The PDK used here is ASAP7 with modified .lib files: the timing, capacitance and power values were changed, while the .lef, .gds and wire RC files are unchanged. All results below are for the modified .lib, and differ from what the original PDK gives.

### config.mk
export PLATFORM = asap7
export DESIGN_NAME = booth_mult_seq_flat
export DESIGN_NICKNAME = d
export VERILOG_FILES = /design/src/rtl/booth_pkg.sv /design/src/rtl/booth_mult_seq_if.sv /design/src/rtl/booth_digit_enc.sv /design/src/rtl/booth_mult_seq.sv /design/src/flat_wrapper.sv
export SDC_FILE = /design/constraint.sdc
export NUM_CORES = 1
export LEC_CHECK = 0
export BUFFER_PORTS_ARGS = -buffer_cell BUFx4_ASAP7_75t_R
export CORE_AREA = 1.2 1.2 8.9 16.6
export CORNER = TC
export CTS_CLUSTER_DIAMETER = 30
export CTS_CLUSTER_SIZE = 40
export DETAILED_ROUTE_END_ITERATION = 12
export DIE_AREA = 0 0 10.1 17.8
export HOLD_SLACK_MARGIN = 6.0
export PLACE_DENSITY = 0.85
export SLEW_MARGIN = 15
export SYNTH_ARGS = -nofsm -noshare
export SYNTH_HDL_FRONTEND = slang
export SYNTH_HIERARCHICAL = 1
export SYNTH_MINIMUM_KEEP_SIZE = 0
export SYNTH_SLANG_ARGS = --single-unit
export TC_NLDM_LIB_FILES = /design/modified/asap7sc7p5t_AO_RVT_TT_nldm_211120.lib /design/modified/asap7sc7p5t_INVBUF_RVT_TT_nldm_220122.lib /design/modified/asap7sc7p5t_OA_RVT_TT_nldm_211120.lib /design/modified/asap7sc7p5t_SIMPLE_RVT_TT_nldm_211120.lib /design/modified/asap7sc7p5t_SEQ_RVT_TT_nldm_220123.lib
### constraint.sdc
# times in ps, capacitances in fF
create_clock -name clk -period 503 [get_ports clk]
set_input_delay 0 -clock clk [delete_from_list [all_inputs] [get_ports clk]]
set_output_delay 0 -clock clk [all_outputs]
set_load 0.5 [all_outputs]
### src/rtl/booth_pkg.sv
// Shared types for the sequential radix-4 Booth multiplier: default width,
// digit encoding and controller states.
package booth_pkg;

   localparam int W_DEFAULT = 8;

   typedef struct packed {
      logic single;
      logic double;
      logic negate;
   } booth_digit_t;

   typedef enum logic [1:0] {IDLE, RUN, DONE} state_t;

endpackage

### src/rtl/booth_mult_seq_if.sv
// Start/ready/done handshake and operand/product bus of the Booth multiplier.
interface booth_mult_seq_if #(parameter int W = booth_pkg::W_DEFAULT);
   logic           start;
   logic [W-1:0]   a;
   logic [W-1:0]   b;
   logic           ready;
   logic           done;
   logic [2*W-1:0] p;

   modport master (output start, a, b, input ready, done, p);
   modport slave  (input start, a, b, output ready, done, p);
endinterface

### src/rtl/booth_digit_enc.sv
// Combinational radix-4 Booth recoder: one 3-bit multiplier window to a digit.
module booth_digit_enc
   import booth_pkg::*;
(
   input  logic [2:0]   win,
   output booth_digit_t dig
);

   assign dig.single = win[0] ^ win[1];
   assign dig.double = (win[2] & ~win[1] & ~win[0]) | (~win[2] & win[1] & win[0]);
   assign dig.negate = win[2];

endmodule

### src/rtl/booth_mult_seq.sv
// Sequential radix-4 Booth multiplier: one digit per clock through a single
// shared recoder and adder, signed 2W-bit product after W/2 RUN cycles.
module booth_mult_seq
   import booth_pkg::*;
#(
   parameter int W = W_DEFAULT
) (
   input  logic             clk,
   input  logic             rst,
   booth_mult_seq_if.slave  bus
);

   localparam int D  = W / 2;
   localparam int CW = (D > 1) ? $clog2(D) : 1;

   state_t         state;
   logic [2*W-1:0] mcand;
   logic [W+1:0]   breg;
   logic [2*W-1:0] acc;
   logic [CW-1:0]  cnt;
   logic           ready_q;
   logic           done_q;
   logic [2*W-1:0] p_q;

   booth_digit_t   dig;
   logic [2*W-1:0] mag;
   logic [2*W-1:0] pp;
   logic [2*W-1:0] acc_nxt;

   booth_digit_enc u_enc (
      .win (breg[2:0]),
      .dig (dig)
   );

   // Magnitude is kept at 2W so 2*mcand of -2^(W-1) cannot wrap; window 111
   // negates a zero magnitude and must contribute exactly zero.
   always_comb begin
      mag = '0;
      if (dig.single)
         mag = mcand;
      else if (dig.double)
         mag = mcand << 1;
      pp      = dig.negate ? (~mag + 1'b1) : mag;
      acc_nxt = acc + (pp << {cnt, 1'b0});
   end

   always_ff @(posedge clk) begin
      if (rst) begin
         state   <= IDLE;
         ready_q <= 1'b1;
         done_q  <= 1'b0;
         p_q     <= '0;
         acc     <= '0;
         cnt     <= '0;
         mcand   <= '0;
         breg    <= '0;
      end else begin
         case (state)
            IDLE: begin
               done_q <= 1'b0;
               if (bus.start) begin
                  mcand   <= {{W{bus.a[W-1]}}, bus.a};
                  breg    <= {bus.b[W-1], bus.b, 1'b0};
                  acc     <= '0;
                  cnt     <= '0;
                  ready_q <= 1'b0;
                  state   <= RUN;
               end
            end
            RUN: begin
               acc  <= acc_nxt;
               breg <= {{2{breg[W+1]}}, breg[W+1:2]};
               cnt  <= cnt + 1'b1;
               if (cnt == CW'(D - 1)) begin
                  p_q    <= acc_nxt;
                  done_q <= 1'b1;
                  state  <= DONE;
               end
            end
            DONE: begin
               done_q  <= 1'b0;
               ready_q <= 1'b1;
               state   <= IDLE;
            end
            default: begin
               ready_q <= 1'b1;
               done_q  <= 1'b0;
               state   <= IDLE;
            end
         endcase
      end
   end

   assign bus.ready = ready_q;
   assign bus.done  = done_q;
   assign bus.p     = p_q;

endmodule
### src/flat_wrapper.sv
// flat-port wrapper written by rule: the top's interface ports become plain ports
module booth_mult_seq_flat import booth_pkg::*;
#(
   parameter int W = W_DEFAULT
)
  (clk, rst, bus_start, bus_a, bus_b, bus_ready, bus_done, bus_p);
  booth_mult_seq_if #(.W(W)) bus_i ();
  input  logic clk;
  input  logic rst;
  input wire logic [$bits(bus_i.start)-1:0] bus_start;
  input wire logic [$bits(bus_i.a)-1:0] bus_a;
  input wire logic [$bits(bus_i.b)-1:0] bus_b;
  output wire logic [$bits(bus_i.ready)-1:0] bus_ready;
  output wire logic [$bits(bus_i.done)-1:0] bus_done;
  output wire logic [$bits(bus_i.p)-1:0] bus_p;
  assign bus_i.start = bus_start;
  assign bus_i.a = bus_a;
  assign bus_i.b = bus_b;
  assign bus_ready = bus_i.ready;
  assign bus_done = bus_i.done;
  assign bus_p = bus_i.p;
  booth_mult_seq #(.W(W)) u_core (.clk(clk), .rst(rst), .bus(bus_i));
endmodule
### asap7_excerpts/config.mk
# Excerpt of asap7/config.mk
# A value set with ?= is a default, which the design's own settings replace.
export DONT_USE_CELLS          = *x1p*_ASAP7* *xp*_ASAP7*
export DONT_USE_CELLS          += SDF* ICG*
export IO_PLACER_H             ?= M4
export IO_PLACER_V             ?= M5
export MIN_ROUTING_LAYER       ?= M2
export MIN_CLK_ROUTING_LAYER   ?= M4
export MAX_ROUTING_LAYER       ?= M7
### asap7_excerpts/tech.lef
# Excerpt of asap7/lef/asap7_tech_1x_201209.lef
LAYER M1
  TYPE ROUTING ;
  DIRECTION VERTICAL ;
  PITCH 0.036 ;
  WIDTH 0.018 ;
END M1
LAYER M2
  TYPE ROUTING ;
  DIRECTION HORIZONTAL ;
  WIDTH 0.018 ;
  PITCH 0.045 0.036 ;
END M2
LAYER M3
  TYPE ROUTING ;
  DIRECTION VERTICAL ;
  PITCH 0.036 ;
  WIDTH 0.018 ;
END M3
LAYER M4
  TYPE ROUTING ;
  DIRECTION HORIZONTAL ;
  PITCH 0.048 ;
  WIDTH 0.024 ;
END M4
LAYER M5
  TYPE ROUTING ;
  DIRECTION VERTICAL ;
  PITCH 0.048 ;
  WIDTH 0.024 ;
END M5
LAYER M6
  TYPE ROUTING ;
  DIRECTION HORIZONTAL ;
  PITCH 0.064 ;
  WIDTH 0.032 ;
END M6
LAYER M7
  TYPE ROUTING ;
  DIRECTION VERTICAL ;
  PITCH 0.064 ;
  WIDTH 0.032 ;
  TYPE ROUTING ;
  DIRECTION VERTICAL ;
END M7
# Excerpt of asap7/lef/asap7sc7p5t_28_R_1x_220121a.lef
SITE asap7sc7p5t
  CLASS CORE ;
  SIZE 0.054 BY 0.270 ;
END asap7sc7p5t
### asap7_excerpts/setRC.tcl
# Excerpt of asap7/setRC.tcl
# Resistance in kohm and capacitance in fF, per um of wire. Final timing uses extracted values instead.
set_layer_rc -layer M2 -resistance 4.62311E-02 -capacitance 1.84542E-01
set_layer_rc -layer M3 -resistance 3.63251E-02 -capacitance 1.53955E-01
set_layer_rc -layer M4 -resistance 2.03083E-02 -capacitance 1.89434E-01
set_layer_rc -layer M5 -resistance 1.93005E-02 -capacitance 1.71593E-01
set_layer_rc -layer M6 -resistance 1.18619E-02 -capacitance 1.76146E-01
set_layer_rc -layer M7 -resistance 1.25311E-02 -capacitance 1.47030E-01
set_wire_rc -signal -resistance 3.23151E-02 -capacitance 1.73323E-01
set_wire_rc -clock -resistance 5.13971E-02 -capacitance 1.44549E-01
### asap7_excerpts/modified/cells.lib
/* Modified .lib (not the original ASAP7 values) */
/* Excerpt of the modified library that the flow read. It holds, for a selection of cell families,
   the type with the most total area after synthesis of run 1. It also covers part of the worst
   setup path after layout of run 1. Some of that path's arcs have their delay table, with only the
   index points near the path's slews and loads. Of an arc's conditions, only those that set its
   delay on the path are kept. Further tables are examples, with their first few index points only.
   Units and nominal conditions, the same in each file, are given once. Everything else is left out.
   */
/* /design/modified/asap7sc7p5t_AO_RVT_TT_nldm_211120.lib (modified) */
library (asap7sc7p5t_AO_RVT_TT_nldm_211120) {
  delay_model : table_lookup;
  capacitive_load_unit (1,ff);
  leakage_power_unit : "1pW";
  time_unit : "1ps";
  voltage_unit : "1V";
  nom_voltage : 0.7;
  lu_table_template (delay_template_7x7_x1) {
    variable_1 : input_net_transition;
    variable_2 : total_output_net_capacitance;
  }
  cell (AO21x1_ASAP7_75t_R) {
    area : 0.08748;
    leakage_power () {
      value : 266.933;
    }
    pin (Y) {
      direction : output;
      function : "(A1 * A2) + (B)";
      timing () {
        related_pin : "A2";
        timing_sense : positive_unate;
        timing_type : combinational;
        cell_rise (delay_template_7x7_x1) {
          index_1 ("20, 40");
          index_2 ("0.72, 1.44, 2.88, 5.76");
          values ( \
            "18.2519, 21.0749, 26.2629, 36.1543", \
            "21.7013, 24.5988, 29.9196, 39.8782" \
          );
        }
      }
    }
    pin (A1) {
      direction : input;
      capacitance : 0.505983;
    }
    pin (A2) {
      direction : input;
      capacitance : 0.518718;
    }
    pin (B) {
      direction : input;
      capacitance : 0.519371;
    }
  }
}
/* /design/modified/asap7sc7p5t_INVBUF_RVT_TT_nldm_220122.lib (modified) */
library (asap7sc7p5t_INVBUF_RVT_TT_nldm_211120) {
  lu_table_template (delay_template_7x7_x1) {
    variable_1 : input_net_transition;
    variable_2 : total_output_net_capacitance;
  }
  cell (BUFx2_ASAP7_75t_R) {
    area : 0.0729;
    leakage_power () {
      value : 316.508;
    }
    pin (Y) {
      direction : output;
      function : "A";
    }
    pin (A) {
      direction : input;
      capacitance : 0.544965;
    }
  }
  cell (BUFx3_ASAP7_75t_R) {
    area : 0.08748;
    pin (Y) {
      direction : output;
      function : "A";
      timing () {
        related_pin : "A";
        timing_sense : positive_unate;
        timing_type : combinational;
        cell_fall (delay_template_7x7_x1) {
          index_1 ("20, 40");
          index_2 ("2.88, 5.76");
          values ( \
            "14.2995, 16.504", \
            "18.029, 20.3066" \
          );
        }
      }
    }
    pin (A) {
      direction : input;
      capacitance : 0.642182;
    }
  }
  cell (INVx1_ASAP7_75t_R) {
    area : 0.04374;
    leakage_power () {
      value : 111.526;
    }
    pin (Y) {
      direction : output;
      function : "!A";
      timing () {
        related_pin : "A";
        timing_sense : negative_unate;
        timing_type : combinational;
        cell_rise (delay_template_7x7_x1) {
          index_1 ("10, 20, 40");
          index_2 ("5.76, 11.52");
          values ( \
            "16.9554, 30.3505", \
            "19.1499, 32.4747", \
            "23.5775, 36.8827" \
          );
        }
      }
    }
    pin (A) {
      direction : input;
      capacitance : 0.588932;
    }
  }
}
/* /design/modified/asap7sc7p5t_OA_RVT_TT_nldm_211120.lib (modified) */
library (asap7sc7p5t_OA_RVT_TT_nldm_211120) {
  lu_table_template (delay_template_7x7_x1) {
    variable_1 : input_net_transition;
    variable_2 : total_output_net_capacitance;
  }
  power_lut_template (power_template_7x7_x1) {
    variable_1 : input_transition_time;
    variable_2 : total_output_net_capacitance;
  }
  cell (OA211x2_ASAP7_75t_R) {
    area : 0.11664;
    leakage_power () {
      value : 234.5;
    }
    pin (Y) {
      direction : output;
      function : "(A1 * B * C) + (A2 * B * C)";
      timing () {
        related_pin : "A2";
        timing_sense : positive_unate;
        timing_type : combinational;
        cell_fall (delay_template_7x7_x1) {
          index_1 ("10, 20");
          index_2 ("1.44, 2.88, 5.76");
          values ( \
            "23.6786, 26.5288, 31.0973", \
            "25.7713, 28.6183, 33.1926" \
          );
        }
      }
      internal_power () {
        related_pin : "C";
        when : "(!A1 * A2 * B)";
        rise_power (power_template_7x7_x1) {
          index_1 ("5, 10, 20");
          index_2 ("1.44, 2.88");
          values ( \
            "0.193398, 0.199751", \
            "0.191372, 0.197868", \
            "0.18993, 0.195927" \
          );
        }
      }
    }
    pin (A1) {
      direction : input;
      capacitance : 0.488092;
    }
    pin (A2) {
      direction : input;
      capacitance : 0.516908;
    }
    pin (B) {
      direction : input;
      capacitance : 0.393812;
    }
    pin (C) {
      direction : input;
      capacitance : 0.404454;
    }
  }
}
/* /design/modified/asap7sc7p5t_SIMPLE_RVT_TT_nldm_211120.lib (modified) */
library (asap7sc7p5t_SIMPLE_RVT_TT_nldm_211120) {
  lu_table_template (delay_template_7x7_x1) {
    variable_1 : input_net_transition;
    variable_2 : total_output_net_capacitance;
  }
  power_lut_template (power_template_7x7_x1) {
    variable_1 : input_transition_time;
    variable_2 : total_output_net_capacitance;
  }
  cell (AND2x2_ASAP7_75t_R) {
    area : 0.08748;
    leakage_power () {
      value : 212.696;
    }
    pin (Y) {
      direction : output;
      function : "(A * B)";
    }
    pin (A) {
      direction : input;
      capacitance : 0.357661;
    }
    pin (B) {
      direction : input;
      capacitance : 0.389478;
    }
  }
  cell (AND5x1_ASAP7_75t_R) {
    area : 0.11664;
    pin (Y) {
      direction : output;
      function : "(A * B * C * D * E)";
      timing () {
        related_pin : "D";
        timing_sense : positive_unate;
        timing_type : combinational;
        cell_rise (delay_template_7x7_x1) {
          index_1 ("10, 20");
          index_2 ("5.76, 11.52");
          values ( \
            "67.3648, 93.2483", \
            "69.347, 95.2423" \
          );
        }
      }
    }
    pin (A) {
      direction : input;
      capacitance : 0.381436;
    }
    pin (B) {
      direction : input;
      capacitance : 0.34607;
    }
    pin (C) {
      direction : input;
      capacitance : 0.345383;
    }
    pin (D) {
      direction : input;
      capacitance : 0.346448;
    }
    pin (E) {
      direction : input;
      capacitance : 0.373718;
    }
  }
  cell (MAJx2_ASAP7_75t_R) {
    area : 0.13122;
    leakage_power () {
      value : 477.838;
    }
    pin (Y) {
      direction : output;
      function : "(A * B) + (A * C) + (B * C)";
      timing () {
        related_pin : "A";
        timing_sense : positive_unate;
        timing_type : combinational;
        cell_rise (delay_template_7x7_x1) {
          index_1 ("5, 10, 20");
          index_2 ("1.44, 2.88, 5.76");
          values ( \
            "14.8284, 17.4597, 21.9273", \
            "15.8378, 18.4638, 22.9313", \
            "18.0512, 20.667, 25.1339" \
          );
        }
      }
    }
    pin (A) {
      direction : input;
      capacitance : 0.484071;
    }
    pin (B) {
      direction : input;
      capacitance : 0.913445;
    }
    pin (C) {
      direction : input;
      capacitance : 0.776798;
    }
  }
  cell (NAND2x1_ASAP7_75t_R) {
    area : 0.08748;
    leakage_power () {
      value : 184.296;
    }
    pin (Y) {
      direction : output;
      function : "(!A) + (!B)";
      timing () {
        related_pin : "A";
        timing_sense : negative_unate;
        timing_type : combinational;
        cell_rise (delay_template_7x7_x1) {
          index_1 ("5, 10");
          index_2 ("0.72, 1.44");
          values ( \
            "8.61299, 11.0733", \
            "10.0368, 12.5778" \
          );
        }
      }
      internal_power () {
        related_pin : "B";
        rise_power (power_template_7x7_x1) {
          index_1 ("5, 10, 20");
          index_2 ("0.72, 1.44, 2.88");
          values ( \
            "0.352889, 0.366927, 0.378296", \
            "0.339006, 0.350004, 0.362726", \
            "0.325272, 0.333641, 0.346317" \
          );
        }
      }
    }
    pin (A) {
      direction : input;
      capacitance : 0.970379;
    }
    pin (B) {
      direction : input;
      capacitance : 0.970524;
    }
  }
  cell (NOR2x1_ASAP7_75t_R) {
    area : 0.08748;
    leakage_power () {
      value : 114.888;
    }
    pin (Y) {
      direction : output;
      function : "(!A * !B)";
      timing () {
        related_pin : "A";
        timing_sense : negative_unate;
        timing_type : combinational;
        cell_rise (delay_template_7x7_x1) {
          index_1 ("5, 10, 20");
          index_2 ("0.72, 1.44, 2.88");
          values ( \
            "8.26157, 10.759, 15.6791", \
            "9.60001, 12.1172, 17.0628", \
            "11.7251, 14.526, 19.4982" \
          );
        }
      }
    }
    pin (A) {
      direction : input;
      capacitance : 0.771047;
    }
    pin (B) {
      direction : input;
      capacitance : 0.783229;
    }
  }
  cell (OR3x1_ASAP7_75t_R) {
    area : 0.08748;
    leakage_power () {
      value : 267.711;
    }
    pin (Y) {
      direction : output;
      function : "(A) + (B) + (C)";
      timing () {
        related_pin : "A";
        timing_sense : positive_unate;
        timing_type : combinational;
        cell_rise (delay_template_7x7_x1) {
          index_1 ("5, 10, 20");
          index_2 ("0.72, 1.44");
          values ( \
            "8.64806, 10.6372", \
            "9.73726, 11.7227", \
            "11.606, 13.5962" \
          );
        }
      }
    }
    pin (A) {
      direction : input;
      capacitance : 0.591509;
    }
    pin (B) {
      direction : input;
      capacitance : 0.553062;
    }
    pin (C) {
      direction : input;
      capacitance : 0.553348;
    }
  }
  cell (XNOR2x1_ASAP7_75t_R) {
    area : 0.17496;
    pin (Y) {
      direction : output;
      function : "(A * B) + (!A * !B)";
      timing () {
        related_pin : "B";
        timing_sense : positive_unate;
        timing_type : combinational;
        when : "A";
        cell_fall (delay_template_7x7_x1) {
          index_1 ("10, 20, 40, 80");
          index_2 ("0.72, 1.44, 2.88, 5.76");
          values ( \
            "18.0255, 20.301, 24.4923, 32.4194", \
            "21.3342, 23.6134, 27.7934, 35.7291", \
            "26.7861, 29.1072, 33.373, 41.3069", \
            "34.3207, 36.7224, 41.0171, 48.9671" \
          );
        }
      }
    }
    pin (A) {
      direction : input;
      capacitance : 1.3676;
    }
    pin (B) {
      direction : input;
      capacitance : 1.36472;
    }
  }
  cell (XNOR2x2_ASAP7_75t_R) {
    area : 0.16038;
    leakage_power () {
      value : 662.304;
    }
    pin (Y) {
      direction : output;
      function : "(A * B) + (!A * !B)";
    }
    pin (A) {
      direction : input;
      capacitance : 0.87539;
    }
    pin (B) {
      direction : input;
      capacitance : 0.846313;
    }
  }
}
/* /design/modified/asap7sc7p5t_SEQ_RVT_TT_nldm_220123.lib (modified) */
library (asap7sc7p5t_SEQ_RVT_TT_nldm_220123) {
  lu_table_template (delay_template_7x7) {
    variable_1 : input_net_transition;
    variable_2 : total_output_net_capacitance;
  }
  power_lut_template (passive_power_template_7x1) {
    variable_1 : input_transition_time;
  }
  cell (DFFHQNx1_ASAP7_75t_R) {
    area : 0.2916;
    leakage_power () {
      value : 477.853;
    }
    pin (QN) {
      direction : output;
      function : "IQN";
      timing () {
        related_pin : "CLK";
        timing_sense : non_unate;
        timing_type : rising_edge;
        cell_rise (delay_template_7x7) {
          index_1 ("10, 20, 40");
          index_2 ("1.44, 2.88");
          values ( \
            "58.3038, 66.9563", \
            "61.8568, 70.5084", \
            "67.7461, 76.4039" \
          );
        }
      }
    }
    pin (CLK) {
      direction : input;
      capacitance : 0.488978;
      internal_power () {
        when : "(!D * !QN)";
        fall_power (passive_power_template_7x1) {
          index_1 ("5, 10, 20");
          values ( \
            "1.03291, 1.02673, 1.01611" \
          );
        }
      }
    }
    pin (D) {
      direction : input;
      capacitance : 0.575587;
    }
    ff (IQN,IQNN) {
      clocked_on : "CLK";
      next_state : "!D";
    }
  }
}
(results with the modified .lib)
---- Yosys cells after proc, flatten, opt, wreduce, memory -nomap -nowiden ----
Cells that the tools add are included.
operators by class
  add/sub/neg operators ................... 3
  equality and inequality tests ........... 4
  shifts and indexed selects .............. 1
  muxes and demuxes ....................... 14
  bitwise operators ....................... 11
  reductions and logical operators ........ 9
operator list
  cell                                                                      count
  16-bit two-way mux                                                        4
  16-bit case mux with 2 select lines                                       1
  10-bit case mux with 2 select lines                                       1
  16-bit by 1-bit adder with 16-bit output (second input constant)          1
  16-bit adder                                                              1
  16-bit NOT                                                                1
  16-bit by 3-bit << shifter with 16-bit output                             1
  10-bit two-way mux                                                        1
  2-bit AND reduction                                                       5
  2-bit case mux with 2 select lines                                        2
  2-bit two-way mux                                                         3
  1-bit AND                                                                 4
  1-bit NOT                                                                 4
  3-bit AND reduction                                                       1
  2-bit by 1-bit adder with 2-bit output (second input constant)            1
  2-bit by 1-bit equality test with 1-bit output (second input constant)    1
  2-bit equality test (second input constant)                               1
  2-bit logical NOT                                                         1
  2-bit by 1-bit inequality test with 1-bit output (second input constant)  1
  2-bit inequality test (second input constant)                             1
  1-bit case mux with 2 select lines                                        1
  2-bit nonzero test                                                        1
  2-bit OR reduction                                                        1
  1-bit two-way mux                                                         1
  other kinds (2)                                                           2
word-level totals
  bits in registers ....................... 56
  bits of input ports ..................... 19
  output and inout bits ................... 18

---- Depth between registers and ports, before layout ----
Gate-level depths: netlist of run 1.
  depth in word-level cells ............... 12
  mapped depth ............................ 21
  mapped depth without buffers ............ 20

---- Hierarchy ----
Netlist of run 1, hierarchy kept.
modules (own cells, without submodules)
  module           instances  cells an instance  area each (sq um)  sequential area each (sq um)
  booth_mult_seq   1          496                62.082             16.330
  booth_digit_enc  1          6                  0.569              0.000

---- Least setup slack after synthesis of run 1 ----
OpenSTA, ideal clock, no wires.
  kind .................................... register -> register
  start point ............................. register u_core.breg[1]
  end point ............................... register u_core.p_q[14], in the netlist u_core/bus.p[14]
  setup time .............................. 9.9 ps
  arrival ................................. 437.5 ps
  required time ........................... 493.1 ps
  slack ................................... 55.6 ps
  stages on the path, launching flop included .. 21
  period minus slack after synthesis ...... 447.4 ps
  cells stage by stage .................... DFFHQNx1 > INVx1 > XOR2x2 > BUFx2 > BUFx2 > OR3x1 > OA21x2 > XNOR2x2 > AO21x1 > AND2x2 > FAx1 > INVx1 > FAx1 > MAJx2 > MAJx2 > OA31x2 > OA211x2 > OA21x2 > XNOR2x1 > AO32x1 > BUFx3
RTL lines
  item                    line                  RTL
  from (decl)             booth_mult_seq.sv:18  logic [W+1:0] breg;
  from (signal assigned)  booth_mult_seq.sv:63  breg <= {bus.b[W-1], bus.b, 1'b0};
  from (signal assigned)  booth_mult_seq.sv:72  breg <= {{2{breg[W+1]}}, breg[W+1:2]};
  to (signal assigned)    booth_mult_seq.sv:75  p_q <= acc_nxt;
  to (decl)               booth_mult_seq.sv:23  logic [2*W-1:0] p_q;

---- Cells and area after synthesis of run 1, for the excerpt's cell types ----
cells by type
  cell type                      count  total area (sq um)
  DFFHQNx1                       56     16.330
  NAND2x1                        44     3.849
  OA211x2                        28     3.266
  XNOR2x2                        16     2.566
  AND2x2                         28     2.449
  BUFx2                          33     2.406
  AO21x1                         27     2.362
  INVx1                          52     2.274
  OR3x1                          18     1.575
  MAJx2                          9      1.181
  NOR2x1                         12     1.050
  XNOR2x1                        5      0.875
  AND5x1                         6      0.700
  BUFx3                          1      0.087
  types not in the excerpt (28)  167    21.680
  total                          502    62.650

---- Worst setup path after layout of run 1, arc by arc ----
With extracted wires. A load is pins plus wire; the timer also models wire resistance, so a delay can differ from the table's value at that load.
start of the path
  kind .................................... register -> register
  clock arrival at the launching flip-flop .. 36.2 ps
arc by arc
  cell type  pins     edge in and out  input wire delay (ps)  slew at the input (ps)  load (fF)  arc delay (ps)
  DFFHQNx1   CLK->QN  rise->rise       0.0                    21.6                    1.57       63.1
  INVx1      A->Y     rise->fall       0.1                    28.2                    2.32       11.0
  XOR2x2     B->Y     fall->fall       0.1                    13.2                    6.96       37.4
  BUFx3      A->Y     fall->fall       0.8                    29.7                    5.29       17.7
  INVx1      A->Y     fall->rise       0.2                    10.6                    5.87       16.9
  AO21x2     A2->Y    rise->rise       0.2                    33.4                    4.02       29.6
  AO21x1     A2->Y    rise->rise       0.5                    20.9                    2.04       23.3
  AND5x1     D->Y     rise->rise       0.2                    19.6                    0.96       47.7
  AOI211x1   C->Y     rise->fall       0.1                    20.7                    3.67       19.6
  AND3x1     C->Y     fall->fall       0.3                    49.4                    1.39       33.4
  OA211x2    A2->Y    fall->fall       0.1                    15.1                    1.43       24.7
  AO221x1    A2->Y    fall->fall       0.1                    11.0                    1.58       30.2
  AO221x1    B1->Y    fall->fall       0.1                    15.6                    1.48       28.7
  XNOR2x1    B->Y     fall->fall       0.1                    15.1                    3.94       28.7
  XNOR2x1    B->Y     fall->fall       0.9                    29.9                    1.34       25.9
  OAI22x1    B2->Y    fall->rise       0.1                    17.3                    0.77       11.7
end of the path
  arrival ................................. 489.7 ps
  required time ........................... 524.3 ps
  slack ................................... 34.6 ps

(results with the modified .lib)
==> summary.md, run 1 <==
| Metric | Value |
|---|---|
| TritonCTS clock tree | `built` |
| YS warnings | `34` |
| Num CTS Buffers | `5` |
| FF-to-FF End | `u_core/bus.p[15]$_SDFFE_PP0P_` |
| DRT antenna net count | `0` |
| Die area | `about 180 µm²` |
| Area leader, netlist | `DFFHQNx1` |
| Vias in the first global route | `between 4,000 and 5,000` |
| Clk buf depth | `2` |
| Post-route clock skew | `between 3 and 4 ps` |
| Combinational share of power | `0.304` |
| Final Cycle Share | `0.931` |
| Fmax | `2140 MHz` |
| WP data arrival | `490 ps` |
| Share of total power in sequential cells | `0.500` |
| Outcome | `completed` |
| Max Used Layer | `M5` |
| Switch share | `0.243` |
| Worst hold path startpoint | `bus_b[6]` |
| Post-synth ARST share | `0` |
| Share of cells above drive strength 1 | `0.402` |
| CTS Sinks | `56` |
| P per Cell Area | `7390 nW/µm²` |
| Final nets | `590` |
| Register bit total from synthesis | `56` |
| Largest net degree at the start of global routing | `26` |
| Synthesized instance count | `502` |
| Slew @ Worst Pin | `approximately 150 ps` |
| Global route total overflow | `0` |
| Worst hold path class | `primary input to flop` |
| I/O pin count | `37` |
| Cell Rows | `56` |
| Endpoints failing setup | `0` |
| Die height | `17.8 µm` |
| Dominant cells by area after synthesis | `DFFHQNx1 (26%), NAND2x1 (6.1%), OA211x2 (5.2%)` |
| Port bufs | `36` |
| Most common cell after layout, fill and taps aside | `DFFHQNx1` |
| WHS Path Cells | `4` |
| Placed cells | `just over 600` |
| Reg-to-reg critical path startpoint | `u_core/breg[1]$_SDFFE_PP0P_` |
| Worst Reg-to-Reg Cells | `15` |
| M4 wire len | `about 62 µm` |
| Post-CTS Setup Repair Bufs | `0` |
| Via count | `just under 5,000` |
| Share of the yosys chip area belonging to registers | `0.261` |
| Slowest CP cell | `DFFHQNx1` |
| Syn Nets | `approximately 520` |
| Worst skew pair latency | `roughly 36 ps` |
| Syn_area_per_cell | `0.125 µm²` |
| Final HPWL DP | `between 1 and 1.5 mm` |
| CP Capture Type | `flop` |
| Commonest non-fill, non-tap cells in the layout | `DFFHQNx1 (56), INVx1 (52), BUFx2 (51)` |
| Critical path type | `flop to flop` |
| Type of origin of the critical path | `flop` |
| Max Transition Viols Final | `0` |
| Critical path's largest stage delay | `roughly 63 ps` |
| Via density | `~7` |
| PostCTS Resize Cnt | `0` |
| Wl on M2 | `between 300 and 400 µm` |
| Detailed-routed wire length on M3 | `approximately 860 µm` |
| Post-Syn Area | `between 60 and 70 µm²` |
| Clock power frac | `0.196` |
| Iteration-0 DRC count of the detailed router | `113` |
| Final wirelength | `between 1 and 1.5 mm` |
| Psw | `roughly 0.13 mW` |
| CORE AREA | `approximately 120 µm²` |
| Drt first pass iters | `4` |
| Final Hold Fails | `0` |
| RSZ-0062 raised after global routing | `false` |
| Pleak | `135 nW` |
| R2R setup slack | `35 ps` |
| WHS | `7.64 ps` |
| Ys flop type | `DFFHQNx1` |
| Worst vdd ir | `between 2000 and 2500 µV` |
| Post-Route Setup TNS | `0 ps` |
| Initial core utilization | `0.544` |
| Root Buffer | `BUFx4` |
| DIE WIDTH | `10.1 µm` |
| CP max FO | `11` |
| Int Pwr | `roughly 0.41 mW` |
| WP data required | `roughly 520 ps` |
| WHS Endpoint | `u_core/breg[7]$_SDFFE_PP0P_` |
| Synth top area share | `0.261` |
| Synth cell types | `42` |
| Diodes inserted | `0` |
| Worst rel slew slack | `0.528` |
| Global-route wire length before repair | `roughly 2.2 mm` |
| Area growth syn-to-layout | `15.7%` |
| Post-layout min period | `468 ps` |
| Max cap viols | `0` |
| Drt wl/cell | `2.02 µm` |
| Routability-driven placement congestion ratio | `a little under 0.6` |
| H-tree depth | `2` |
| Cells along the critical path | `INVx1 -> XOR2x2 -> BUFx3 -> INVx1 -> AO21x2 -> AO21x1 -> AND5x1 -> AOI211x1 -> AND3x1 -> OA211x2 -> AO221x1 -> AO221x1 -> XNOR2x1 -> XNOR2x1 -> OAI22x1` |
| Worst-path clk slew | `22 ps` |
| Gr usage total | `0.0942` |
| Post-route insts no fill | `between 600 and 700` |
| Drc violations | `0` |
==> layout make-up <==
type                    instances  area (µm²)
fillers                       583        42.6
multi-input cells             359        41.5
flip-flops and latches         56        16.3
repair buffers                 93        7.93
well taps                     112        3.27
inverters                      53        2.33
clock buffers                   7        1.02
clock inverters                 1       0.102
==> routing by layer <==
metal | global-route usage | up-vias
M1 | - | 1923
M2 | 0.147 | 2636
M3 | 0.245 | 210
M4 | 0.0135 | 52
M5 | 0.0378 | 0
M6 | 0 | 0
M7 | 0 | -
==> worst max-delay path by stage <==
| stage | start | endpoint | slack [ps] | cells past startpoint |
|---|---|---|---|---|
| 4_1_cts | u_core/breg[1]$_SDFFE_PP0P_ | u_core/bus.p[15]$_SDFFE_PP0P_ | 41 | 15 |
| 3_3_place_gp | u_core/breg[1]$_SDFFE_PP0P_ | u_core/bus.p[15]$_SDFFE_PP0P_ | 49 | 15 |
| 5_1_grt | u_core/breg[1]$_SDFFE_PP0P_ | u_core/bus.p[15]$_SDFFE_PP0P_ | 24 | 15 |
| 6_report | u_core/breg[1]$_SDFFE_PP0P_ | u_core/bus.p[15]$_SDFFE_PP0P_ | 35 | 15 |
| 2_1_floorplan | u_core/breg[1]$_SDFFE_PP0P_ | u_core/bus.p[14]$_SDFFE_PP0P_ | 56 | 20 |
| 3_5_place_dp | u_core/breg[1]$_SDFFE_PP0P_ | u_core/bus.p[15]$_SDFFE_PP0P_ | 39 | 15 |
==> critical path: cells and delay by family, from the launching register on <==
kind            cells  cell delay, ps
compound gates      7             168
xor+xnor            3              92
simple gates        2              81
flops               1              63
buf+inv             3              46
==> state kept, by name (all words and copies together) (netlist names) <==
name and flops:
u_core/bus.done 1, u_core/state 2, u_core/breg 10, u_core/bus.p 16, u_core/acc 16, u_core/bus.ready 1, u_core/mcand 8, u_core/cnt 2
==> power by group through the flow <==
stage / Combinational, mW / Sequential (mW) / Clock [mW]
after floorplan: 0.134 / 0.276 / 0
after global placement: 0.149 / 0.277 / 0
after detailed placement: 0.151 / 0.277 / 0
after CTS: 0.161 / 0.268 / 0.105
after global routing: 0.168 / 0.268 / 0.108
final: 0.163 / 0.268 / 0.105
==> cell families after synthesis <==
group,synth area share
AO/OA/AOI/OAI,0.323
AND/OR/NAND/NOR,0.248
buffers and inverters,0.0770
XOR/XNOR,0.0626
adder cells (fa/ha/maj),0.0286
flip-flops,0.261
==> what timing repair did <==
item,CTS,global route
endpoints found under the setup margin,0,0
hold buffers,50,0
endpoints found under the hold margin,20,0
==> synth_stat cells, types with 3 or more instances <==
cell type	number
DFFHQNx1	56
INVx1	52
NAND2x1	44
BUFx2	33
AND2x2	28
OA211x2	28
AO21x1	27
OA21x2	22
AND3x1	21
OR3x1	18
XNOR2x2	16
AO32x1	15
AOI211x1	13
NOR2x1	12
OAI22x1	12
AOI21x1	10
OAI21x1	10
MAJx2	9
OR2x2	8
AND4x1	7
AO221x1	7
AND5x1	6
AOI221x1	6
NAND3x1	6
OA31x2	5
XNOR2x1	5
NOR3x1	4
FAx1	3
OR4x1	3
XOR2x2	3
==> through the flow <==
stage / area, µm² / power [mW] / worst slack, ps / utilization
final: 72.5 / 0.536 / 34.6 / 0.630
after global routing: 72.5 / 0.545 / 24.0 / 0.630
after CTS: 72.5 / 0.535 / 40.8 / 0.630
after floorplan: 62.7 / 0.410 / 55.6 / -
after global placement: 67.7 / 0.426 / 48.6 / 0.588
after detailed placement: 67.7 / 0.428 / 39.0 / 0.588
(Power assumes the default switching activity.)
==> run 2: changes to the inputs <==
Settings changed: ABC_AREA from default to 1, CORE_AREA 1.2 1.2 8.9 16.6 to 1.2 1.2 9.3 17.5, DIE_AREA 0 0 10.1 17.8 to 0 0 10.5 18.7, PLACE_DENSITY 0.85 to 0.84, SYNTH_HIERARCHICAL 1 to default, SYNTH_MINIMUM_KEEP_SIZE 0 to default.
(results with the modified .lib)
==> summary.md, run 2 <==
| Metric | Value |
|---|---|
| Outcome | `completed` |
| Most frequent cell after synthesis | `INVx1` |
| # fillers | `649 (+11%)` |
| Register bit total from synthesis | `56 (unchanged)` |
| P per Cell Area | `6500 nW/µm² (-12%)` |
| Post-route clock skew | `3.03 ps (-0.202 ps)` |
| Port bufs | `36 (unchanged)` |
| Slowest CP cell | `DFFHQNx1` |
| Die area | `196 µm² (+9.2%)` |
| Worst slack, placed | `58.4 ps (+19.4 ps)` |
| Worst Reg-to-Reg Cells | `19 (+4)` |
| Final Hold Fails | `0 (unchanged)` |
| Fmax | `2260 MHz (+5.7%)` |
| Global-route wire length before repair | `2.34 mm (+7.0%)` |
| Drt wl/cell | `1.77 µm (-12%)` |
| Diodes inserted | `0 (unchanged)` |
| Detailed-routed wire length on M3 | `887 µm (+3.0%)` |
| Clk buf depth | `2 (unchanged)` |
| DRT antenna net count | `0 (unchanged)` |
| Slew @ Worst Pin | `102 ps (-49.0 ps)` |
| Wl on M2 | `379 µm (-0.79%)` |
| Endpoints failing setup | `0 (unchanged)` |
| RSZ-0062 raised after global routing | `false` |
| Area leader, netlist | `DFFHQNx1` |
| Initial core utilization | `0.547 (+0.00239)` |
| Reg area | `16.3 µm² (unchanged)` |
| Global route total overflow | `0 (unchanged)` |
| FF-to-FF End | `u_core.acc[15]$_SDFFE_PP0P_` |
| Ys flop type | `DFFHQNx1` |
| Via count | `5,140 (+6.6%)` |
| Worst skew pair latency | `36 ps (about the same)` |
| WP data arrival | `466 ps (-24 ps)` |
| Post-CTS Setup Repair Bufs | `0 (unchanged)` |
| Top cells by count, synth | `INVx1 (119), OAI21x1 (81), DFFHQNx1 (56)` |
| Worst vdd ir | `2670 µV (+20%)` |
| Post-layout min period | `443 ps (-25.1 ps)` |
| Synthesized instance count | `600 (+20%)` |
| Type of origin of the critical path | `flop` |
| Post-Syn Area | `70.1 µm² (+12%)` |
| Synth cell types | `33 (-21%)` |
| WHS Path Cells | `6 (+2)` |
| Drt first pass iters | `4 (unchanged)` |
| Routability-driven placement congestion ratio | `0.624 (+4.7%)` |
| Most frequent CP cell | `NOR2x2` |
| Final wirelength | `1.41 mm (+2.6%)` |
| Worst rel slew slack | `0.681 (+0.153)` |
| CP max FO | `12 (+1)` |
| Pleak | `140 nW (+3.8%)` |
| Cells along the critical path | `XOR2x2 -> NAND2x1 -> OAI21x1 -> NOR2x2 -> AOI21x1 -> BUFx3 -> OAI21x1 -> NAND2x2 -> AND2x4 -> INVx2 -> AOI21x1 -> NOR2x2 -> NOR2x1 -> NAND2x2 -> NOR2x2 -> NAND2x1 -> AOI21x1 -> NOR2x2 -> OAI21x1` |
| Syn_area_per_cell | `0.117 µm² (-6.4%)` |
| Num CTS Buffers | `5 (unchanged)` |
| Dominant cells by area after synthesis | `DFFHQNx1 (23%), OAI21x1 (13%), AOI21x1 (8.8%)` |
| Share of the yosys chip area belonging to registers | `0.233 (-0.0276)` |
| Reg-to-reg critical path startpoint | `u_core.breg[0]$_SDFFE_PP0P_` |
| CORE AREA | `128 µm² (+11%)` |
| H-tree depth | `2 (unchanged)` |
| TritonCTS clock tree | `built` |
| Final Cycle Share | `0.881 (-0.0500)` |
| Final HPWL DP | `1.19 mm (+11%)` |
| Iteration-0 DRC count of the detailed router | `85 (-25%)` |
| Critical path type | `flop to flop` |
| Gr usage total | `0.0917 (-0.00248)` |
| Post-synth ARST share | `0 (unchanged)` |
| Cell Rows | `59 (+5.4%)` |
| Worst-path clk slew | `20 ps (about the same)` |
| Die height | `18.7 µm (+5.1%)` |
| Via density | `6.45 (-8.9%)` |
| Drc violations | `0 (unchanged)` |
| CTS Sinks | `56 (unchanged)` |
| Area growth syn-to-layout | `14.9%` |
| Vias in the first global route | `5,237 (+12%)` |
| I/O pin count | `37 (unchanged)` |
| Most common cell after layout, fill and taps aside | `INVx1` |
| CP Capture Type | `flop` |
| Max Transition Viols Final | `0 (unchanged)` |
| PnR worst setup slack | `59.8 ps (+25.1 ps)` |
| Root Buffer | `BUFx4` |
| Post-Route Setup TNS | `0 ps (unchanged)` |
| R2R setup slack | `60 ps (+25 ps)` |
| Worst hold path class | `primary input to flop` |
| DIE WIDTH | `10.5 µm (+4.0%)` |
| Worst hold path startpoint | `bus_b[4]` |
| Commonest non-fill, non-tap cells in the layout | `INVx1 (119), OAI21x1 (81), DFFHQNx1 (56)` |
| WHS Endpoint | `u_core.breg[5]$_SDFFE_PP0P_` |
| Share of cells above drive strength 1 | `0.284 (-0.118)` |
| M4 wire len | `56 µm (-9.7%)` |
| Max cap viols | `0 (unchanged)` |
| Synth top area share | `0.233 (-0.0276)` |
| Multi-input logic area | `46.2 µm² (+11%)` |
| Largest net degree at the start of global routing | `25 (-3.8%)` |
| YS warnings | `1 (-97%)` |
| Final nets | `700 (+19%)` |
| Critical path's largest stage delay | `82 ps (+19 ps)` |
| Syn Nets | `622 (+19%)` |
| WP data required | `526 ps (about the same)` |
-- run 2: where the power goes --
| part | switching (mW) | internal [mW] | total, mW | leakage, nW |
|---|---|---|---|---|
| Combinational | 0.101 | 0.0845 | 0.185 | 112 |
| Sequential | 0.00589 | 0.253 | 0.259 | 25.9 |
| Clock | 0.0458 | 0.0322 | 0.0780 | 2.08 |
| Total | 0.153 | 0.370 | 0.523 | 140 |
-- run 2: how the worst max path moves through the flow --
stage                                      startpoint                            end
after floorplan           u_core.breg[0]$_SDFFE_PP0P_    u_core.acc[13]$_SDFFE_PP0P_
after global placement    u_core.breg[0]$_SDFFE_PP0P_  u_core.bus.p[15]$_SDFFE_PP0P_
after detailed placement  u_core.breg[0]$_SDFFE_PP0P_    u_core.acc[15]$_SDFFE_PP0P_
after CTS                 u_core.breg[0]$_SDFFE_PP0P_    u_core.acc[15]$_SDFFE_PP0P_
after global routing      u_core.breg[0]$_SDFFE_PP0P_  u_core.bus.p[15]$_SDFFE_PP0P_
final                     u_core.breg[0]$_SDFFE_PP0P_    u_core.acc[15]$_SDFFE_PP0P_
-- run 2: metrics by stage --
stage | cells | hold slack [ps] | util | total power [mW] | instance area, µm²
after floorplan | 600 | 3.99 | - | 0.425 | 70.1
after global placement | 735 | 17.7 | 0.589 | 0.441 | 75.5
after detailed placement | 735 | 17.8 | 0.589 | 0.443 | 75.5
after CTS | 797 | 9.00 | 0.628 | 0.523 | 80.5
after global routing | 797 | 10.7 | 0.628 | 0.534 | 80.5
final | 797 | 9.60 | 0.628 | 0.523 | 80.5
-- run 2: layer usage --
metal / GRT usage / vias to the layer above
M1: - / 2120
M2: 0.134 / 2794
M3: 0.244 / 164
M4: 0.0170 / 58
M5: 0.0392 / 2
M6: 0 / 2
M7: 0 / -
-- run 2: area by class of cell --
cell class,count,share of cell area
clock buffer,6,0.00725
tap,118,0.0428
multi-input combinational,396,0.574
clock inverter,2,0.00507
timing repair buffer,95,0.100
inverter,124,0.0683
sequential,56,0.203
-- run 2: cells by family (layout without fill, tap and decap cells) --
logic type,after synthesis,count (layout),share of synthesized area
flops,56,56,0.233
buf+inv,148,227,0.108
fa+ha+maj,7,7,0.0162
xor+xnor,14,14,0.0323
simple gates,161,161,0.253
compound gates,214,214,0.357
-- run 2: what timing repair did --
item                                   4_1_cts  5_1_grt
endpoints found under the hold margin       28        0
resized for setup                            0        0
hold buffers                                54        0
-- run 2: critical path, delay by kind of cell (launching register included) --
family	cells	cell delay (ps)
simple gates	10	167
flops	1	82
xor+xnor	1	57
buf+inv	2	30
compound gates	6	88
==> run 3: changes to the inputs <==
Settings changed: REMOVE_ABC_BUFFERS from default to 1.
Clock period 503 ps to 484 ps, I/O delays scaled along.
(results with the modified .lib)
==> summary.md, run 3 (synthesized netlist as in run 2, its figures left out) <==
| Metric | Value |
|---|---|
| Outcome | `completed` |
| Reg-to-reg critical path startpoint | `u_core.breg[0]$_SDFFE_PP0P_` |
| Die area | `196 µm² (unchanged)` |
| CORE AREA | `128 µm² (unchanged)` |
| Vias in the first global route | `5,201 (-0.69%)` |
| Die height | `18.7 µm (unchanged)` |
| DRT antenna net count | `0 (unchanged)` |
| Post-layout min period | `433 ps (-10.1 ps)` |
| Pleak | `141 nW (+0.90%)` |
| M3 GRT Util | `0.246 (+0.00262)` |
| Final wirelength | `1.44 mm (+1.8%)` |
| PnR worst setup slack | `50.8 ps (-8.93 ps)` |
| Global route total overflow | `0 (unchanged)` |
| Drt first pass iters | `4 (unchanged)` |
| Max Transition Viols Final | `0 (unchanged)` |
| Drc violations | `0 (unchanged)` |
| Root Buffer | `BUFx4` |
| Setup crit start | `u_core.breg[0]$_SDFFE_PP0P_` |
| Final nets | `699 (-0.14%)` |
| Port bufs | `36 (unchanged)` |
| Endpoints failing setup | `0 (unchanged)` |
| Cell Rows | `59 (unchanged)` |
| Worst slack, placed | `51.3 ps (-7.11 ps)` |
| WHS | `8.95 ps (-0.651 ps)` |
| Slew @ Worst Pin | `141 ps (+39.3 ps)` |
| Post-CTS Setup Repair Bufs | `0 (unchanged)` |
| Worst hold path class | `primary input to flop` |
| Largest net degree at the start of global routing | `25 (unchanged)` |
| Clock power frac | `0.195 (+0.046)` |
| H-tree depth | `2 (unchanged)` |
| Worst path bufs/invs | `1 (-1)` |
| Fmax | `2310 MHz (+2.3%)` |
| I/O pin count | `37 (unchanged)` |
| Worst rel slew slack | `0.558 (-0.123)` |
| Clk buf depth | `2 (unchanged)` |
| WHS Path Cells | `6 (unchanged)` |
| Routability-driven placement congestion ratio | `0.658 (+5.4%)` |
| Gr usage total | `0.0924 (+0.000704)` |
| Critical path's largest stage delay | `82 ps (about the same)` |
| Grt M4 use | `0.0148 (-0.00226)` |
| WP data required | `508 ps (-18 ps)` |
| Post-Route Setup TNS | `0 ps (unchanged)` |
| # fillers | `645 (-0.62%)` |
| Int Pwr | `0.411 mW (+11%)` |
| Combinational share of power | `0.336 (-0.019)` |
| Top delay family on crit path | `simple AND/OR/NAND/NOR gates` |
| Final Hold Fails | `0 (unchanged)` |
| Switch share | `0.283 (-0.00877)` |
| Worst Setup EP | `u_core.bus.p[15]$_SDFFE_PP0P_` |
| Commonest non-fill, non-tap cells in the layout | `INVx1 (119), OAI21x1 (81), DFFHQNx1 (56)` |
| Final HPWL DP | `1.20 mm (+0.25%)` |
| WP depth | `18 (-1)` |
| Worst-path clk slew | `21 ps (about the same)` |
| R2R setup slack | `51 ps (-9 ps)` |
| PostCTS Resize Cnt | `0 (unchanged)` |
| FF-to-FF End | `u_core.bus.p[15]$_SDFFE_PP0P_` |
| Slowest CP cell | `DFFHQNx1` |
| DIE WIDTH | `10.5 µm (unchanged)` |
| Share of cells above drive strength 1 | `0.283 (-0.00106)` |
| Initial core utilization | `0.547 (unchanged)` |
| Worst skew pair latency | `38 ps (+2 ps)` |
| Drt wl/cell | `1.80 µm (+1.9%)` |
| WP data arrival | `457 ps (-9 ps)` |
| Via count | `5,238 (+1.9%)` |
| CTS Sinks | `56 (unchanged)` |
| Worst Reg-to-Reg Cells | `18 (-1)` |
| Type of origin of the critical path | `flop` |
| Diodes inserted | `0 (unchanged)` |
| Most common cell after layout, fill and taps aside | `INVx1` |
| GRT Max-Usage Layer | `M3` |
| Tot Pwr | `0.573 mW (+9.6%)` |
| Psw | `0.162 mW (+6.4%)` |
| Grt M2 use | `0.136 (+0.00217)` |
| Via density | `6.58 (+2.0%)` |
| Final Cycle Share | `0.895 (+0.0138)` |
| CP max FO | `12 (unchanged)` |
| P per Cell Area | `7110 nW/µm² (+9.5%)` |
| Area growth syn-to-layout | `15.0%` |
| Share of total power in sequential cells | `0.469 (-0.027)` |
| Global-route wire length before repair | `2.34 mm (+0.21%)` |
| CP Capture Type | `flop` |
| Critical path type | `flop to flop` |
| Worst vdd ir | `2340 µV (-12%)` |
| TritonCTS clock tree | `built` |
| RSZ-0062 raised after global routing | `false` |
| Num CTS Buffers | `5 (unchanged)` |
| Max cap viols | `0 (unchanged)` |
| Post-route clock skew | `4.39 ps (+1.36 ps)` |
| Iteration-0 DRC count of the detailed router | `69 (-19%)` |
| Cells along the critical path | `XOR2x2 -> NAND2x1 -> OAI21x1 -> NOR2x1 -> AOI21x1 -> OAI21x1 -> NAND2x2 -> AND2x4 -> INVx2 -> AOI21x1 -> NOR2x2 -> NOR2x1 -> NAND2x2 -> NOR2x2 -> NAND2x1 -> AOI21x1 -> NOR2x2 -> OAI21x1` |
[run 3: timing repair]
action / CTS / global route
endpoints found under the hold margin: 28 / 0
setup endpoints to repair: 0 / 0
hold buffers: 54 / 0
[run 3: layer usage]
layer,wire [µm],up-vias
M1,-,2118
M6,0,0
M7,0,-
M5,86,0
M3,906,208
M4,54,59
M2,388,2853
[run 3: worst min-delay path by stage]
| stage | slack (ps) | end | from |
|---|---|---|---|
| finish | 9 | u_core.breg[6]$_SDFFE_PP0P_ | bus_b[5] |
| global route | 9 | u_core.breg[3]$_SDFFE_PP0P_ | bus_b[2] |
| detailed placement | 18 | u_core.mcand[1]$_SDFFE_PP0P_ | bus_a[1] |
| global placement | 18 | u_core.mcand[1]$_SDFFE_PP0P_ | bus_a[1] |
| floorplan | 2 | u_core.bus.p[10]$_SDFFE_PP0P_ | rst |
| CTS | 9 | u_core.breg[4]$_SDFFE_PP0P_ | bus_b[3] |
[run 3: layout make-up]
cell class | instances | area [µm²] | area share
multi-input combinational | 396 | 46.2 | 0.573
sequential | 56 | 16.3 | 0.203
timing repair buffer | 94 | 7.96 | 0.0988
inverter | 124 | 5.50 | 0.0682
tap | 118 | 3.44 | 0.0427
clock buffer | 6 | 0.948 | 0.0118
clock inverter | 2 | 0.248 | 0.00308
[run 3: power by group through the flow]
stage	Sequential (mW)	Clock (mW)	Combinational (mW)
global placement	0.279	0	0.179
global route	0.269	0.115	0.199
detailed placement	0.279	0	0.181
finish	0.269	0.111	0.193
floorplan	0.281	0	0.154
CTS	0.269	0.111	0.192
[run 3: tightest hold or removal path, stage by stage]
cell and delay, ps:
BUFx2 9, BUFx4 13, BUFx2 10, NAND2x1 7, AO221x1 19, INVx1 4
[run 3: through the flow]
step | utilization | std cells | instance area [µm²]
floorplan | - | 576 | 68.0
global placement | 0.589 | 734 | 75.5
detailed placement | 0.589 | 734 | 75.5
CTS | 0.629 | 796 | 80.6
global route | 0.629 | 796 | 80.6
finish | 0.629 | 796 | 80.6
